## src/rtl/axil_arb_pkg.sv

```systemverilog
// Shared types and default widths for the axilite backend arbiter.
//   state_t     : sequencer states
//   DEF_*       : default parameter values used by the arbiter modules
package axil_arb_pkg;

   localparam int unsigned DEF_NUM_REQ = 4;
   localparam int unsigned DEF_ADDR_W  = 12;
   localparam int unsigned DEF_DATA_W  = 32;

   typedef enum logic [1:0] {
      IDLE      = 2'd0,
      ISSUE     = 2'd1,
      WAIT_DONE = 2'd2,
      RESP      = 2'd3
   } state_t;

endpackage

```

## src/rtl/rr_arbiter.sv

```systemverilog
// Combinational round-robin selector: first set request at or above ptr,
// wrapping past NUM_REQ-1 back to 0.
//   req   : request vector
//   ptr   : highest-priority index
//   grant : one-hot winner (all zero when req is empty)
//   idx   : encoded winner index
module rr_arbiter
   import axil_arb_pkg::*;
#(
   parameter int unsigned NUM_REQ = DEF_NUM_REQ,
   parameter int unsigned IDX_W   = $clog2(NUM_REQ)
) (
   input  logic [NUM_REQ-1:0] req,
   input  logic [IDX_W-1:0]   ptr,
   output logic [NUM_REQ-1:0] grant,
   output logic [IDX_W-1:0]   idx
);

   // Scan NUM_REQ positions starting at ptr; the first hit wins.
   always_comb begin
      int unsigned pos;
      logic        found;
      logic [IDX_W-1:0] p;
      grant = '0;
      idx   = '0;
      found = 1'b0;
      pos   = 0;
      p     = '0;
      for (int unsigned i = 0; i < NUM_REQ; i++) begin
         pos = 32'(ptr) + i;
         if (pos >= NUM_REQ) pos = pos - NUM_REQ;
         p = IDX_W'(pos);
         if (!found && req[p]) begin
            found    = 1'b1;
            grant[p] = 1'b1;
            idx      = p;
         end
      end
   end

endmodule

```

## src/rtl/axilite_bk_arbiter.sv

```systemverilog
// Round-robin arbiter/sequencer sharing one axilite master backend among
// NUM_REQ requesters, one transaction in flight at a time.
//   axi_aclk, axi_aresetn         : clock, async active-low reset
//   req_valid/write/addr/wdata/wstrb : packed per-requester requests
//   req_ready, rsp_valid          : one-hot accept / completion pulses
//   rsp_rdata                     : last captured read data
//   busy                          : transaction in flight
//   bk_w*/bk_r*                   : backend command outputs
//   bk_wdone, bk_rdone, bk_rdata  : backend completion inputs
module axilite_bk_arbiter
   import axil_arb_pkg::*;
#(
   parameter int unsigned NUM_REQ = DEF_NUM_REQ,
   parameter int unsigned ADDR_W  = DEF_ADDR_W,
   parameter int unsigned DATA_W  = DEF_DATA_W
) (
   input  logic                          axi_aclk,
   input  logic                          axi_aresetn,
   input  logic [NUM_REQ-1:0]            req_valid,
   input  logic [NUM_REQ-1:0]            req_write,
   input  logic [NUM_REQ*ADDR_W-1:0]     req_addr,
   input  logic [NUM_REQ*DATA_W-1:0]     req_wdata,
   input  logic [NUM_REQ*(DATA_W/8)-1:0] req_wstrb,
   output logic [NUM_REQ-1:0]            req_ready,
   output logic [NUM_REQ-1:0]            rsp_valid,
   output logic [DATA_W-1:0]             rsp_rdata,
   output logic                          busy,
   output logic                          bk_wstart,
   output logic [ADDR_W-1:0]             bk_waddr,
   output logic [DATA_W-1:0]             bk_wdata,
   output logic [DATA_W/8-1:0]           bk_wstrb,
   output logic                          bk_rstart,
   output logic [ADDR_W-1:0]             bk_raddr,
   input  logic                          bk_wdone,
   input  logic                          bk_rdone,
   input  logic [DATA_W-1:0]             bk_rdata
);

   localparam int unsigned STRB_W = DATA_W / 8;
   localparam int unsigned IDX_W  = $clog2(NUM_REQ);

   state_t              state_q, state_n;
   logic [IDX_W-1:0]    ptr_q, ptr_n;
   logic [IDX_W-1:0]    g_q, g_n;
   logic                wr_q, wr_n;
   logic [ADDR_W-1:0]   addr_q, addr_n;
   logic [DATA_W-1:0]   wdata_q, wdata_n;
   logic [STRB_W-1:0]   wstrb_q, wstrb_n;

   logic [NUM_REQ-1:0]  req_ready_n, rsp_valid_n;
   logic [DATA_W-1:0]   rsp_rdata_n;
   logic                busy_n, bk_wstart_n, bk_rstart_n;
   logic [ADDR_W-1:0]   bk_waddr_n, bk_raddr_n;
   logic [DATA_W-1:0]   bk_wdata_n;
   logic [STRB_W-1:0]   bk_wstrb_n;

   logic [NUM_REQ-1:0]  grant;
   logic [IDX_W-1:0]    grant_idx;
   logic [ADDR_W-1:0]   sel_addr;
   logic [DATA_W-1:0]   sel_wdata;
   logic [STRB_W-1:0]   sel_wstrb;

   rr_arbiter #(
      .NUM_REQ (NUM_REQ),
      .IDX_W   (IDX_W)
   ) u_rr (
      .req   (req_valid),
      .ptr   (ptr_q),
      .grant (grant),
      .idx   (grant_idx)
   );

   // Winner payload mux (one-hot OR).
   always_comb begin
      sel_addr  = '0;
      sel_wdata = '0;
      sel_wstrb = '0;
      for (int unsigned i = 0; i < NUM_REQ; i++) begin
         if (grant[i]) begin
            sel_addr  = req_addr[i*ADDR_W +: ADDR_W];
            sel_wdata = req_wdata[i*DATA_W +: DATA_W];
            sel_wstrb = req_wstrb[i*STRB_W +: STRB_W];
         end
      end
   end

   // Next state; outputs are computed for the state being entered so the
   // registered copies line up with that state's cycle.
   always_comb begin
      state_n     = state_q;
      ptr_n       = ptr_q;
      g_n         = g_q;
      wr_n        = wr_q;
      addr_n      = addr_q;
      wdata_n     = wdata_q;
      wstrb_n     = wstrb_q;
      req_ready_n = '0;
      rsp_valid_n = '0;
      rsp_rdata_n = rsp_rdata;
      bk_wstart_n = 1'b0;
      bk_waddr_n  = '0;
      bk_wdata_n  = '0;
      bk_wstrb_n  = '0;
      bk_rstart_n = 1'b0;
      bk_raddr_n  = '0;

      unique case (state_q)
         IDLE: begin
            if (|req_valid) begin
               g_n         = grant_idx;
               wr_n        = req_write[grant_idx];
               addr_n      = sel_addr;
               wdata_n     = sel_wdata;
               wstrb_n     = sel_wstrb;
               req_ready_n = grant;
               if (wr_n) begin
                  bk_wstart_n = 1'b1;
                  bk_waddr_n  = sel_addr;
                  bk_wdata_n  = sel_wdata;
                  bk_wstrb_n  = sel_wstrb;
               end else begin
                  bk_rstart_n = 1'b1;
                  bk_raddr_n  = sel_addr;
               end
               state_n = ISSUE;
            end
         end
         ISSUE: begin
            ptr_n   = (g_q == IDX_W'(NUM_REQ - 1)) ? '0 : g_q + IDX_W'(1);
            state_n = WAIT_DONE;
         end
         WAIT_DONE: begin
            // Only the done matching the latched direction completes.
            if (wr_q ? bk_wdone : bk_rdone) begin
               rsp_valid_n = NUM_REQ'(1) << g_q;
               if (!wr_q) rsp_rdata_n = bk_rdata;
               state_n = RESP;
            end
         end
         RESP: begin
            state_n = IDLE;
         end
         default: begin
            state_n = IDLE;
         end
      endcase

      busy_n = (state_n != IDLE);
   end

   // State and output registers.
   always_ff @(posedge axi_aclk or negedge axi_aresetn) begin
      if (!axi_aresetn) begin
         state_q   <= IDLE;
         ptr_q     <= '0;
         g_q       <= '0;
         wr_q      <= 1'b0;
         addr_q    <= '0;
         wdata_q   <= '0;
         wstrb_q   <= '0;
         req_ready <= '0;
         rsp_valid <= '0;
         rsp_rdata <= '0;
         busy      <= 1'b0;
         bk_wstart <= 1'b0;
         bk_waddr  <= '0;
         bk_wdata  <= '0;
         bk_wstrb  <= '0;
         bk_rstart <= 1'b0;
         bk_raddr  <= '0;
      end else begin
         state_q   <= state_n;
         ptr_q     <= ptr_n;
         g_q       <= g_n;
         wr_q      <= wr_n;
         addr_q    <= addr_n;
         wdata_q   <= wdata_n;
         wstrb_q   <= wstrb_n;
         req_ready <= req_ready_n;
         rsp_valid <= rsp_valid_n;
         rsp_rdata <= rsp_rdata_n;
         busy      <= busy_n;
         bk_wstart <= bk_wstart_n;
         bk_waddr  <= bk_waddr_n;
         bk_wdata  <= bk_wdata_n;
         bk_wstrb  <= bk_wstrb_n;
         bk_rstart <= bk_rstart_n;
         bk_raddr  <= bk_raddr_n;
      end
   end

endmodule

```

## config.mk

```make
export PLATFORM = ihp-sg13g2
export DESIGN_NAME = axilite_bk_arbiter
export DESIGN_NICKNAME = d
export VERILOG_FILES = /design/src/rtl/axil_arb_pkg.sv /design/src/rtl/rr_arbiter.sv /design/src/rtl/axilite_bk_arbiter.sv
export SDC_FILE = /design/constraint.sdc
export NUM_CORES = 1
export LEC_CHECK = 0
export BUFFER_PORTS_ARGS = -buffer_cell sg13g2_buf_4
export CORE_AREA = 20 20 204 207
export CTS_BUF_LIST = sg13g2_buf_8
export CTS_CLUSTER_DIAMETER = 40
export CTS_CLUSTER_SIZE = 8
export DETAILED_ROUTE_END_ITERATION = 16
export DIE_AREA = 0 0 224 227
export MAX_ROUTING_LAYER = Metal4
export PLACE_DENSITY_LB_ADDON = 0.12
export SYNTH_ARGS = -nofsm -noshare
export SYNTH_HDL_FRONTEND = slang
export SYNTH_HIERARCHICAL = 1
export SYNTH_SLANG_ARGS = --single-unit
```

## constraint.sdc

```tcl
create_clock -name axi_aclk -period 2.9 [get_ports axi_aclk]
set_input_delay 0.435 -clock axi_aclk [delete_from_list [all_inputs] [get_ports axi_aclk]]
set_output_delay 0.435 -clock axi_aclk [all_outputs]
set_load 0.02 [all_outputs]
```

## ihp-sg13g2_excerpts/config.mk

```make
# From ihp-sg13g2/config.mk (excerpt)
# The design's config.mk overrides what is set with ?=.
export DONT_USE_CELLS += \
sg13g2_lgcp_1 \
sg13g2_sighold \
sg13g2_slgcp_1 \
sg13g2_dfrbp_2
export MIN_ROUTING_LAYER    ?= Metal2
export MAX_ROUTING_LAYER    ?= Metal5
```

## ihp-sg13g2_excerpts/tech.lef

```lef
# From ihp-sg13g2/lef/sg13g2_tech.lef (excerpt)
LAYER Metal1
  TYPE ROUTING ;
  DIRECTION HORIZONTAL ;
  PITCH 0.42 ;
  WIDTH 0.16 ;
END Metal1
LAYER Metal2
  TYPE ROUTING ;
  DIRECTION VERTICAL ;
  PITCH 0.48 ;
  WIDTH 0.20 ;
END Metal2
LAYER Metal3
  TYPE ROUTING ;
  DIRECTION HORIZONTAL ;
  PITCH 0.42 ;
  WIDTH 0.20 ;
END Metal3
LAYER Metal4
  TYPE ROUTING ;
  DIRECTION VERTICAL ;
  PITCH 0.48 ;
  WIDTH 0.20 ;
END Metal4
LAYER Metal5
  TYPE ROUTING ;
  DIRECTION HORIZONTAL ;
  PITCH 0.42 ;
  WIDTH 0.20 ;
END Metal5
# From ihp-sg13g2/lef/sg13g2_stdcell.lef (excerpt)
SITE CoreSite
  CLASS CORE ;
  SIZE 0.48 BY 3.78 ;
END CoreSite
```

## ihp-sg13g2_excerpts/setRC.tcl

```tcl
# From ihp-sg13g2/setRC.tcl (excerpt)
# Resistance in kohm and capacitance in pF, per um of wire. Final timing uses extracted values instead.
set_layer_rc -layer Metal2 -resistance 2.53519E-03 -capacitance 1.69121E-04
set_layer_rc -layer Metal3 -resistance 1.54329E-03 -capacitance 1.82832E-04
set_layer_rc -layer Metal4 -resistance 6.31424E-04 -capacitance 1.66454E-04
set_layer_rc -layer Metal5 -resistance 6.84051E-04 -capacitance 8.57431E-05
set_wire_rc -signal -resistance 2.07259E-03 -capacitance 1.73072E-04
set_wire_rc -clock -resistance 2.48603E-03 -capacitance 1.44812E-04
```

## ihp-sg13g2_excerpts/cells.lib

```liberty
/* An excerpt, not the whole library; the values are those that the flow read. It holds, for a
   selection of cell families, the type with the most total area after synthesis (run 1). Some cells
   of the worst setup path after layout (run 1) are included. Delay tables are given for some arcs
   of that path. Where several tables fit an arc's edges, the slowest sets its delay; tables that
   set no delay on this path are left out. Everything else is left out. */
/* ihp-sg13g2/lib/sg13g2_stdcell_typ_1p20V_25C.lib */
library (sg13g2_stdcell_typ_1p20V_25C) {
  delay_model : table_lookup;
  capacitive_load_unit (1,pf);
  leakage_power_unit : "1pW";
  time_unit : "1ns";
  voltage_unit : "1V";
  input_threshold_pct_fall : 50;
  input_threshold_pct_rise : 50;
  nom_temperature : 25;
  nom_voltage : 1.2;
  output_threshold_pct_fall : 50;
  output_threshold_pct_rise : 50;
  slew_lower_threshold_pct_fall : 20;
  slew_lower_threshold_pct_rise : 20;
  slew_upper_threshold_pct_fall : 80;
  slew_upper_threshold_pct_rise : 80;
  operating_conditions (sg13g2_stdcell_typ_1p20V_25C) {
    process : 1;
    temperature : 25;
    voltage : 1.2;
  }
  lu_table_template (TIMING_DELAY_7x7ds1) {
    variable_1 : input_net_transition;
    variable_2 : total_output_net_capacitance;
  }
  cell (sg13g2_a221oi_1) {
    area : 14.5152;
    cell_leakage_power : 157.856;
    pin (Y) {
      direction : "output";
      function : "!((A1*A2)+(B1*B2)+C1)";
      max_capacitance : 0.3;
      timing () {
        related_pin : "B1";
        timing_sense : negative_unate;
        timing_type : combinational;
        when : "(A1 * !A2 * B2 * !C1)";
        cell_rise (TIMING_DELAY_7x7ds1) {
          index_1 ("0.0186, 0.0966, 0.174, 0.3294, 0.6408, 1.263, 2.5074");
          index_2 ("0.001, 0.0234, 0.039, 0.0648, 0.108, 0.18, 0.3");
          values ( \
            "0.0954356, 0.296232, 0.433787, 0.660945, 1.04095, 1.67418, 2.72955", \
            "0.122105, 0.32595, 0.464102, 0.691878, 1.0722, 1.70558, 2.76193", \
            "0.141586, 0.351917, 0.490416, 0.718543, 1.0994, 1.73289, 2.78956", \
            "0.169938, 0.40228, 0.54362, 0.772564, 1.15366, 1.78748, 2.84372", \
            "0.207464, 0.48954, 0.64349, 0.881386, 1.26593, 1.90095, 2.95675", \
            "0.254606, 0.618826, 0.801697, 1.06937, 1.4767, 2.12261, 3.17955", \
            "0.323366, 0.80188, 1.03714, 1.36095, 1.83484, 2.5348, 3.6255" \
          );
        }
      }
    }
    pin (A1) {
      direction : "input";
      capacitance : 0.00296655;
    }
    pin (A2) {
      direction : "input";
      capacitance : 0.00300247;
    }
    pin (B1) {
      direction : "input";
      capacitance : 0.00292453;
    }
    pin (B2) {
      direction : "input";
      capacitance : 0.00302059;
    }
    pin (C1) {
      direction : "input";
      capacitance : 0.0028559;
    }
  }
  cell (sg13g2_dfrbpq_1) {
    area : 48.9888;
    cell_leakage_power : 510.516;
    pin (Q) {
      direction : "output";
      function : "IQ";
      max_capacitance : 0.3;
    }
    pin (CLK) {
      direction : "input";
      capacitance : 0.00276968;
    }
    pin (D) {
      direction : "input";
      capacitance : 0.00141962;
    }
    pin (RESET_B) {
      direction : "input";
      capacitance : 0.00508666;
    }
    ff (IQ,IQN) {
      clear : "RESET_B'";
      clocked_on : "CLK";
      next_state : "D";
    }
  }
  cell (sg13g2_inv_1) {
    area : 5.4432;
    cell_leakage_power : 63.0032;
    pin (Y) {
      direction : "output";
      function : "!(A)";
      max_capacitance : 0.3;
    }
    pin (A) {
      direction : "input";
      capacitance : 0.00286745;
    }
  }
  cell (sg13g2_mux2_1) {
    area : 18.144;
    cell_leakage_power : 246.339;
    pin (X) {
      direction : "output";
      function : "(!S*A0)+(S*A1)";
      max_capacitance : 0.3;
    }
    pin (A0) {
      direction : "input";
      capacitance : 0.00278055;
    }
    pin (A1) {
      direction : "input";
      capacitance : 0.00288461;
    }
    pin (S) {
      direction : "input";
      capacitance : 0.00505031;
    }
  }
  cell (sg13g2_nand2_1) {
    area : 7.2576;
    pin (Y) {
      direction : "output";
      function : "!(A*B)";
      max_capacitance : 0.3;
      timing () {
        related_pin : "B";
        timing_sense : negative_unate;
        timing_type : combinational;
        cell_fall (TIMING_DELAY_7x7ds1) {
          index_1 ("0.0186, 0.0966, 0.174, 0.3294, 0.6408, 1.263, 2.5074");
          index_2 ("0.001, 0.0234, 0.039, 0.0648, 0.108, 0.18, 0.3");
          values ( \
            "0.0350609, 0.128175, 0.191859, 0.297118, 0.473446, 0.766725, 1.25585", \
            "0.0596944, 0.16506, 0.229528, 0.335047, 0.5114, 0.805367, 1.2942", \
            "0.0739712, 0.196359, 0.264002, 0.370969, 0.547623, 0.84148, 1.33094", \
            "0.0923331, 0.247586, 0.323694, 0.43819, 0.618674, 0.913244, 1.40263", \
            "0.116725, 0.327295, 0.421046, 0.55329, 0.750662, 1.05624, 1.54838", \
            "0.151386, 0.445147, 0.56843, 0.735453, 0.970356, 1.31214, 1.83084", \
            "0.202186, 0.606791, 0.781096, 1.00635, 1.30755, 1.72415, 2.31785" \
          );
        }
      }
    }
    pin (A) {
      direction : "input";
      capacitance : 0.00288593;
    }
    pin (B) {
      direction : "input";
      capacitance : 0.00297812;
    }
  }
  cell (sg13g2_nor2b_1) {
    area : 9.072;
    cell_leakage_power : 130.258;
    pin (Y) {
      direction : "output";
      function : "!(A+!B_N)";
      max_capacitance : 0.3;
    }
    pin (A) {
      direction : "input";
      capacitance : 0.00292348;
    }
    pin (B_N) {
      direction : "input";
      capacitance : 0.00226593;
    }
  }
}
```

# Yosys cells after proc, flatten, opt, wreduce, memory -nomap -nowiden
# Cells that the tools add are included.
# W data, S select, Z words.
dict set report classes {
  n_addsub 8
  n_lt_le_gt_ge 13
  eq_ne 4
  n_shift 1
  muxes 72
  n_bitwise 4
  n_reduce_logical 15
}
# operator count
set op_table {}
lappend op_table {{$mux W32} 7}
lappend op_table {{$mux W12} 10}
lappend op_table {{$mux W4} 15}
lappend op_table {{$mux W2} 11}
lappend op_table {{$mux W1} 19}
lappend op_table {{$lt A2 B3 Y1 const B} 5}
lappend op_table {{$or A4 B4 Y4} 3}
lappend op_table {{$bmux W1 S2} 5}
lappend op_table {{$ge A3 B3 Y1 const B} 3}
lappend op_table {{$demux W1 S2} 4}
lappend op_table {{$ge A2 B1 Y1 const B} 4}
lappend op_table {{$pmux W2 S4} 1}
lappend op_table {{$sub A2 B1 Y2 const B} 4}
lappend op_table {{$logic_and A1 B1 Y1} 7}
lappend op_table {{$add A2 B2 Y3 const B} 2}
lappend op_table {{$eq A2 B2 Y1 const B} 3}
lappend op_table {{$reduce_or A4 Y1} 1}
lappend op_table {{$shl A1 B2 Y4 const A} 1}
lappend op_table {{$add A2 B1 Y3 const B} 1}
lappend op_table {{$ge A2 B3 Y1 const B} 1}
lappend op_table {{$logic_not A1 Y1} 3}
lappend op_table {{$reduce_and A3 Y1} 1}
lappend op_table {{$add A2 B1 Y2 const B} 1}
lappend op_table {{$eq A2 B1 Y1 const B} 1}
lappend op_table {{other kinds (4)} 4}
dict set report totals {
  regBits 110
  inputBits 236
  out_inout_bits 103
  elab_cells 131
}

# Depth between registers and ports, before layout
# Gate-level depths: netlist (run 1).
dict set report logic_depth {
  word_depth 21
  mapped_depth 10
  depth_no_buf 7
}

# Hierarchy
# The synthesis (run 1) kept the hierarchy.
# mod instances cells_each area_each_um2 seq_area_each_um2
set modules_own_cells {}
lappend modules_own_cells {axilite_bk_arbiter 1 503 9636.3 5388.8}
lappend modules_own_cells {rr_arbiter 1 34 308.4 0.0}

# Worst setup path after synthesis (run 1)
# OpenSTA, ideal clock, no wires.
dict set report synth_timing {
  path_kind {input to register}
  startpoint {input req_valid[2]}
  endpoint {register bk_wdata[21]}
  setup_ns 0.138
  arrival_time_ns 1.317
  t_required_ns 2.762
  path_slack_ns 1.445
  stages 9
  path_buffers 2
  cell_sequence {or2_1 a21o_1 a21oi_1 inv_1 nor3_2 buf_8 buf_16 a21oi_1 a221oi_1}
}
dict set report synth_between {
  elab_chain_len 19
  word_cells_on_any_way 38
  classes_between {28 x mux; 3 x bitwise; 7 x reduce/logical}
}
# element line_no
set synth_rtl {}
lappend synth_rtl {{start, declared} axilite_bk_arbiter.sv:19} ;# input logic [NUM_REQ-1:0] req_valid,
lappend synth_rtl {{$bmux W1 S2} rr_arbiter.sv:33} ;# if (!found && req[p]) begin
lappend synth_rtl {{$mux W1 (implied by the code)} rr_arbiter.sv:33}
lappend synth_rtl {{$mux W1} rr_arbiter.sv:33}
lappend synth_rtl {{$logic_not A1 Y1} rr_arbiter.sv:33}
lappend synth_rtl {{$logic_and A1 B1 Y1} rr_arbiter.sv:33}
lappend synth_rtl {{$mux W1} rr_arbiter.sv:33}
lappend synth_rtl {{$logic_not A1 Y1} rr_arbiter.sv:33}
lappend synth_rtl {{$logic_and A1 B1 Y1} rr_arbiter.sv:33}
lappend synth_rtl {{[2 not listed]} -}
lappend synth_rtl {{$logic_and A1 B1 Y1} rr_arbiter.sv:33}
lappend synth_rtl {{$mux W4 *} rr_arbiter.sv:33}
lappend synth_rtl {{net grant[0]} axilite_bk_arbiter.sv:57} ;# logic [NUM_REQ-1:0] grant;
lappend synth_rtl {{$mux W32 * (4 in a row)} axilite_bk_arbiter.sv:79} ;# if (grant[i]) begin
lappend synth_rtl {{$mux W32 *} axilite_bk_arbiter.sv:116} ;# if (wr_n) begin
lappend synth_rtl {{$mux W32 *} axilite_bk_arbiter.sv:109} ;# if (|req_valid) begin
lappend synth_rtl {{$mux W32 *} axilite_bk_arbiter.sv:107} ;# unique case (state_q)
lappend synth_rtl {{net bk_wdata_n[21]} axilite_bk_arbiter.sv:54} ;# logic [DATA_W-1:0] bk_wdata_n;
lappend synth_rtl {{end signal, assigned} axilite_bk_arbiter.sv:185} ;# bk_wdata <= bk_wdata_n;
lappend synth_rtl {{end, declared} axilite_bk_arbiter.sv:30} ;# output logic [DATA_W-1:0] bk_wdata,
# The timed path passes the listed nets; every way through them passes the cells marked *. The select of a mux whose other input is x is not followed.
# A chain may end at the register's enable or synchronous reset.

# Worst setup path in the final report (run 1)
dict set report layout_timing {
  startpoint {register ptr_q[1]}
  endpoint {register bk_wdata[3]}
}
dict set report layout_between {
  word_cells_on_any_way 72
  classes_between {7 x add/sub; 12 x order compare; 40 x mux; 3 x bitwise; 10 x reduce/logical}
}
# element line_no
set layout_rtl {}
lappend layout_rtl {{start, declared} axilite_bk_arbiter.sv:43} ;# logic [IDX_W-1:0] ptr_q, ptr_n;
lappend layout_rtl {{start signal, assigned} axilite_bk_arbiter.sv:173} ;# ptr_q <= ptr_n;
lappend layout_rtl {{branches (longest 13 deep; another with $add A2 B1 Y3)} -}
lappend layout_rtl {{$mux W4 *} rr_arbiter.sv:33}
lappend layout_rtl {{net grant[3]} axilite_bk_arbiter.sv:57}
lappend layout_rtl {{$mux W32 *} axilite_bk_arbiter.sv:79}
lappend layout_rtl {{$mux W32 *} axilite_bk_arbiter.sv:116}
lappend layout_rtl {{$mux W32 *} axilite_bk_arbiter.sv:109}
lappend layout_rtl {{$mux W32 *} axilite_bk_arbiter.sv:107}
lappend layout_rtl {{net bk_wdata_n[3]} axilite_bk_arbiter.sv:54}
# Mark *: on every way through the listed nets, which the timed path passes. The select of a mux whose other input is x is not followed.

# Cells and area after synthesis (run 1), for the excerpt's cell types
# cell_type count area_um2
set synth_cells_by_type {}
lappend synth_cells_by_type {dfrbpq_1 110 5388.8}
lappend synth_cells_by_type {mux2_1 32 580.6}
lappend synth_cells_by_type {a221oi_1 38 551.6}
lappend synth_cells_by_type {inv_1 60 326.6}
lappend synth_cells_by_type {nor2b_1 36 326.6}
lappend synth_cells_by_type {nand2_1 25 181.4}
lappend synth_cells_by_type {{other types (22)} 236 2589.1}
lappend synth_cells_by_type {{all cells} 537 9944.7}

# Cell delays on the worst setup path of the routed design (run 1)
# Extracted parasitics: loads include the wires, and delays are computed at the effective capacitance, not at the whole load.
dict set report layout_path_start {
  path_kind {register to register}
  launch_clk_at_ns 0.2329
}
# cell_type arc edge_in_out input_wire_delay_ns in_slew_ns load_cap_pF cell_delay_ns t_out_ns
set layout_arcs {}
lappend layout_arcs {dfrbpq_1 CLK->Q rise->rise 0.0000 0.0348 0.0260 0.2365 0.4694}
lappend layout_arcs {buf_1 A->X rise->rise 0.0003 0.1114 0.0291 0.1693 0.6391}
lappend layout_arcs {nand2b_1 A_N->Y rise->rise 0.0002 0.1248 0.0087 0.1159 0.7552}
lappend layout_arcs {nand2_1 B->Y rise->fall 0.0001 0.0508 0.0036 0.0567 0.8120}
lappend layout_arcs {a221oi_1 B1->Y fall->rise 0.0000 0.0391 0.0352 0.4071 1.2191}
lappend layout_arcs {buf_2 A->X rise->rise 0.0013 0.4873 0.0391 0.2449 1.4654}
lappend layout_arcs {buf_2 A->X rise->rise 0.0007 0.0987 0.0375 0.1504 1.6165}
lappend layout_arcs {buf_1 A->X rise->rise 0.0008 0.0863 0.0437 0.2013 1.8186}
lappend layout_arcs {a21oi_2 B1->Y rise->fall 0.0003 0.1830 0.0036 0.0565 1.8754}
lappend layout_arcs {a221oi_1 B2->Y fall->rise 0.0000 0.0544 0.0064 0.1686 2.0439}
dict set report layout_path_end {
  arrival_time_ns 2.0440
  t_required_ns 2.9802
  path_slack_ns 0.9362
}

==> results of run 1 <==
[through the flow]
stage / hold slack (ps) / utilization / cell area (um^2)
after global routing: 332 / 0.455 / 15200
after global placement: 296 / 0.443 / 14800
final: 318 / 0.455 / 15200
after detailed placement: 307 / 0.443 / 14800
after CTS: 317 / 0.455 / 15200
after floorplan: 271 / - / 9950
[metal layers]
layer	vias up	wire (um)	global-route usage
Metal4	0	426	0.00139
Metal2	2420	15600	0.192
Metal5	-	0	-
Metal3	56	16400	0.154
Metal1	2756	-	-
[cells by family after synthesis]
family	Yosys count	synth area share
AO/OA/AOI/OAI	176	0.197
XOR/XNOR	1	0.00146
buffers and inverters	107	0.102
flip-flops	110	0.542
multiplexers	33	0.0622
AND/OR/NAND/NOR	110	0.0954
[area by class of cell]
cell class	count	area (um^2)
inverters	60	327
multi-input cells	320	3550
fillers	2013	18200
clock inverters	2	10.9
clock buffers	17	401
repair buffers	420	5510
flip-flops and latches	110	5390
[flip-flops by register name, indices dropped and copies added (netlist names)]
register,flops
bk_raddr,12
rsp_valid,4
state_q,2
bk_waddr,12
bk_wdata,32
bk_wstrb,4
rsp_rdata,32
bk_rstart,1
g_q,2
bk_wstart,1
busy,1
req_ready,4
wr_q,1
ptr_q,2
[cell usage in the layout, fill, tap and decap left out, types with 3 or more instances in the layout]
cell type / synthesis / routed
a21o_1: 3 / 3
a21oi_1: 54 / 54
a21oi_2: 11 / 11
a221oi_1: 38 / 38
a22oi_1: 49 / 49
and2_1: 4 / 4
buf_1: 9 / 77
buf_2: 16 / 5
buf_4: 12 / 338
buf_8: 7 / 17
dfrbpq_1: 110 / 110
inv_1: 60 / 62
mux2_1: 32 / 32
nand2_1: 25 / 25
nand2b_1: 4 / 4
nor2_1: 25 / 25
nor2b_1: 36 / 36
nor3_1: 6 / 6
o21ai_1: 21 / 21
or2_1: 3 / 3
[power by group]
| part | switching [W] | internal (W) |
|---|---|---|
| logic | 0.00110 | 0.00100 |
| clock network | 0.000355 | 0.000430 |
| registers | 0.000155 | 0.00274 |
| total | 0.00161 | 0.00418 |
[worst max path at each step]
stage / slack, ps / from / endpoint
global placement: 780 / req_valid[3] / bk_wdata[6]
global route: 690 / ptr_q[1] / bk_wdata[31]
finish: 940 / ptr_q[1] / bk_wdata[3]
detailed placement: 680 / req_valid[3] / bk_wdata[3]
CTS: 880 / ptr_q[1] / bk_wdata[3]
floorplan: 1450 / req_valid[2] / bk_wdata[21]
[worst max-delay path, cell delays in order, from the launching register on]
cell	delay, ps
dfrbpq_1	240
buf_1	170
nand2b_1	120
nand2_1	60
a221oi_1	410
buf_2	240
buf_2	150
buf_1	200
a21oi_2	60
a221oi_1	170
==> impl_results.md, run 1 <==
* Yosys top cell area share at 0.542
* Die Span X at between 200 and 250 um
* Count leader, synth: dfrbpq_1
* Largest cells by area after synthesis: dfrbpq_1 54%, mux2_1 5.8%, a221oi_1 5.5%, a22oi_1 5.3%, a21oi_1 4.9%
* Setup WS post-layout at around 940 ps
* Post-synthesis sequential area ratio at 0.542
* CTS tree: done
* Crit. End Element: register
* Status: finished, violations left
* Crit-path max FO at 8
* PwrDens at between 300 and 400 mW/mm^2
* Hold path cells at 1
* R2R cell count at 9
* Fmax at just over 0.5 GHz
* Slew @ Worst Pin at roughly 490 ps
* Yosys warns at 4
* Final slew viol count at 0
* Hold Vio Cnt, Final at 0
* Max-fanout violation count at 1
* Period utilisation layout at 0.677
* Cell Count, Final, Fillers Out at around 930
* Post-cts gate resize count at 0
* HPWL after DPL at between 20000 and 30000 um
* VDD IR max at 4.90 mV
* Worst skew pair latency at ~230 ps
* WHS Endpoint: rsp_rdata[23]
* Vias in the first global route at 5894
* Cells after synthesis at around 540
* DP Worst Slack at 676 ps
* Top cell type by total area after synthesis: dfrbpq_1
* Synth Cell Area at about 0.0099 mm^2
* Setup crit start kind: register
* # placed instances at 910
* Post-route ant nets at 0
* Max_slew headroom at 0.806
* Syn_nets at ~770
* Minimum clock period at approximately 2000 ps
* Setup TNS at 0 ps
* Largest net degree at the start of global routing at 17
* Die area at between 0.05 and 0.06 mm^2
* Total CTS buffers at 17
* FP Rows at 48
* Finish-stage setup viols at 0
* Min-delay src: rsp_rdata[23]
* Chip height at between 200 and 250 um
* Clk root buf: buf_8
* Worst EP arrival at slightly above 2000 ps
* RR Startpoint: ptr_q[1]
* Synth top cells by count: 110 x dfrbpq_1, 60 x inv_1, 54 x a21oi_1, 49 x a22oi_1, 38 x a221oi_1
* Post-synthesis register bit count at between 100 and 150
* Area grow syn2layout at 52.6%
* WP data required at about 3000 ps
* Clock tree sinks at 110
* Via/cell ratio at around 5.6
* # diodes at 0
* Nets at 1165
* Htree depth at 4
* Io pins at roughly 340
* Share of layout cells above drive strength 1 at 0.407
* Reg2reg setup slack at between 900 and 1000 ps
* GRT Util Overall at 0.119
* CP Class: register to register
* Global-route wire length before repair at around 48000 um
* DR iter-0 viols at around 190
* Antenna violations before repair at 0
* Wire length per cell at about 35 um
* Primary FF master, synth: dfrbpq_1
* Worst Hold Class: register to register
* Core area at 0.0334 mm^2
* Final Total Pwr at roughly 0.0058 W
* Hold-fix buffers at CTS at 0
* Gpl congestion at 0.819
* DR pass1 iterations at 4
* Max_cap viols at 0
* Initial Util at 0.298
* Leakage power at 1260 nW
* Post-Route Skew at about 4.5 ps
* Cell variety after synth at 28
* Routed wire length at between 30000 and 40000 um
* Worst-path clk slew at approximately 30 ps
* Remaining DRCs at 0
* RSZ-0062 raised after global routing: false
* Syn Area/Cell at 18.5 um^2
* FF-to-FF End: bk_wdata[3]
* IO buf count at 338
* Violated checks: max-fanout violations
* Post-CTS setup buffer count at 0
* Clk buf depth at 2
* Vias at between 5000 and 6000
* Total global routing overflow at 0
* TAP cells at 0
Note: power is estimated with default switching activity, not from simulation.
==> inputs of run 2 (changes only) <==
clock period = 1.7 ns   (was 2.9 ns; I/O delays follow)
==> run 2 against run 1 <==
Compared with the run above:
- the flow still finishes with violations (max-fanout violations)
- non-clock buffer count is 22 higher
- sequential power is 70% higher
- setup slack got worse by 770 ps
- via count increased by 3.2%
- combinational power grew 80%
- critical endpoint is now bk_wdata[1]
- largest power group unchanged
==> impl_results.md, run 2 (synthesis gave the netlist of run 1 again) <==
* FP Rows at 48 (unchanged)
* Die area at 0.0508 mm^2 (unchanged)
* Worst skew pair latency at 240 ps (about the same)
* Final Total Pwr at 0.0101 W (+74%)
* Most frequent cells in the layout: 340 x buf_4, 110 x dfrbpq_1, 79 x buf_1
* Hold Vio Cnt, Final at 0 (unchanged)
* Share of layout cells above drive strength 1 at 0.419 (+0.0116)
* Total global routing overflow at 0 (unchanged)
* CTS tree: done
* GR Layer Usage Metal3 at 0.156 (+0.00186)
* GRT busiest layer: Metal2
* Leakage power at 1250 nW (-0.69%)
* Design area at 0.0155 mm^2 (+2.1%)
* WP data required at 1800 ps (-1180 ps)
* Violated checks: max-fanout violations
* Hold-fix buffers at CTS at 0 (unchanged)
* RSZ-0062 raised after global routing: false
* Vias in the first global route at 6048 (+2.6%)
* Gpl congestion at 0.815 (-0.50%)
* Die Span X at 224 um (unchanged)
* Max_slew headroom at 0.894 (+0.0884)
* Area grow syn2layout at 55.9%
* Largest net degree at the start of global routing at 17 (unchanged)
* Vias at 5398 (+3.2%)
* Setup crit start kind: register
* Status: finished, violations left
* TAP cells at 0 (unchanged)
* Hold Slack at 200 ps (-118 ps)
* Clk root buf: buf_8
* Clk buf depth at 2 (unchanged)
* VDD IR max at 11.9 mV (+140%)
* Routed wire length at 33000 um (+1.5%)
* Crit. End Element: register
* Worst Hold Class: input pin to register
* Fmax at 0.652 GHz (+28%)
* Global-route wire length before repair at 47400 um (-0.77%)
* Minimum clock period at 1530 ps (-430 ps)
* Io pins at 339 (unchanged)
* GRT Metal2 Usage at 0.187 (-0.00523)
* Slew @ Worst Pin at 266 ps (-222 ps)
* PwrDens at 650 mW/mm^2 (+71%)
* DR iter-0 viols at 237 (+23%)
* HPWL after DPL at 28600 um (+0.92%)
* Core area at 0.0334 mm^2 (unchanged)
* Htree depth at 4 (unchanged)
* Finish-stage setup viols at 0 (unchanged)
* Post-CTS setup buffer count at 0 (unchanged)
* Final slew viol count at 0 (unchanged)
* Crit-path max FO at 8 (unchanged)
* CP Class: register to register
* Nets at 1187 (+1.9%)
* Clock tree sinks at 110 (unchanged)
* Post-Route Skew at 6.64 ps (+2.11 ps)
* Chip height at 227 um (unchanged)
* DR pass1 iterations at 4 (unchanged)
* Total CTS buffers at 17 (unchanged)
* IO buf count at 338 (unchanged)
* Area after DPL at 0.0151 mm^2 (+2.2%)
* Metal4 Use GR at 0.00253 (+0.00113)
* Initial Util at 0.298 (unchanged)
* Remaining DRCs at 0 (unchanged)
* Setup TNS at 0 ps (unchanged)
* Max-fanout violation count at 1 (unchanged)
* Antenna violations before repair at 0 (unchanged)
* Via/cell ratio at 5.68 (+0.79%)
* Max_cap viols at 0 (unchanged)
* GRT Util Overall at 0.119 (-0.000500)
* Period utilisation layout at 0.902 (+0.225)
* Wire length per cell at 34.7 um (-0.81%)
* Worst-path clk slew at 30 ps (about the same)
* Biggest regs: bk_wdata (32), rsp_rdata (32)
* Most common cell after layout, fill and taps aside: buf_4
* Post-route ant nets at 0 (unchanged)
* # diodes at 0 (unchanged)
* Worst EP arrival at 1630 ps (-410 ps)
## run 2: changes by cell type in the layout (fill, tap and decap cells not counted)
cell   previous run  this run
buf_1            77        79
buf_2             5        15
buf_4           338       340
buf_8            17        25
## run 2: layout make-up
| class | count | area (um^2) |
|---|---|---|
| multi-input combinational | 320 | 3550 |
| inverter | 60 | 327 |
| sequential | 110 | 5390 |
| clock buffer | 17 | 401 |
| fill | 1973 | 17900 |
| clock inverter | 2 | 10.9 |
| timing repair buffer | 442 | 5830 |
## run 2: repair_timing
item                                    in CTS  in global routing
resized for setup                            0                  1
hold endpoints to repair                     0                  0
endpoints found under the setup margin       0                  1
## run 2: path summary, 6_finish.rpt
| path | slack, ps | from | to | cells after the start |
|---|---|---|---|---|
| worst max-delay path | 170 | ptr_q[1] | bk_wdata[1] | 9 |
| worst min-delay path | 200 | req_wdata[126] | bk_wdata[30] | 3 |
| worst max register to register | 170 | ptr_q[1] | bk_wdata[1] | 9 |
| worst min register to register | 300 | g_q[1] | rsp_valid[1] | 1 |
| max in group asynchronous | 1000 | axi_aresetn | g_q[1] | 3 |
| min in group asynchronous | 340 | axi_aresetn | bk_rstart | 2 |
## run 2: power breakdown
part	switching, W	total (W)	internal, W
sequential	0.000262	0.00494	0.00468
combinational	0.00192	0.00378	0.00186
clock	0.000621	0.00136	0.000733
## run 2: metal layers
| layer | up-vias | routed length [um] |
|---|---|---|
| Metal5 | - | 0 |
| Metal4 | 0 | 794 |
| Metal3 | 130 | 17000 |
| Metal2 | 2475 | 15200 |
| Metal1 | 2793 | - |
## run 2: per-stage QoR
| step | util | instances | worst slack [ps] |
|---|---|---|---|
| 2_1_floorplan | - | 537 | 407 |
| 6_report | 0.465 | 951 | 166 |
| 5_1_grt | 0.465 | 951 | 15.6 |
| 3_3_place_gp | 0.452 | 932 | 143 |
| 3_5_place_dp | 0.452 | 932 | 84.9 |
| 4_1_cts | 0.465 | 951 | 156 |
## run 2: worst max-delay path: stages (launching register included)
cell and delay, ps:
dfrbpq_1 240, buf_1 140, nand2_1 50, a21oi_1 70, nor3_1 190, mux4_1 290
nand2_1 80, buf_4 140, buf_1 150, a221oi_1 70
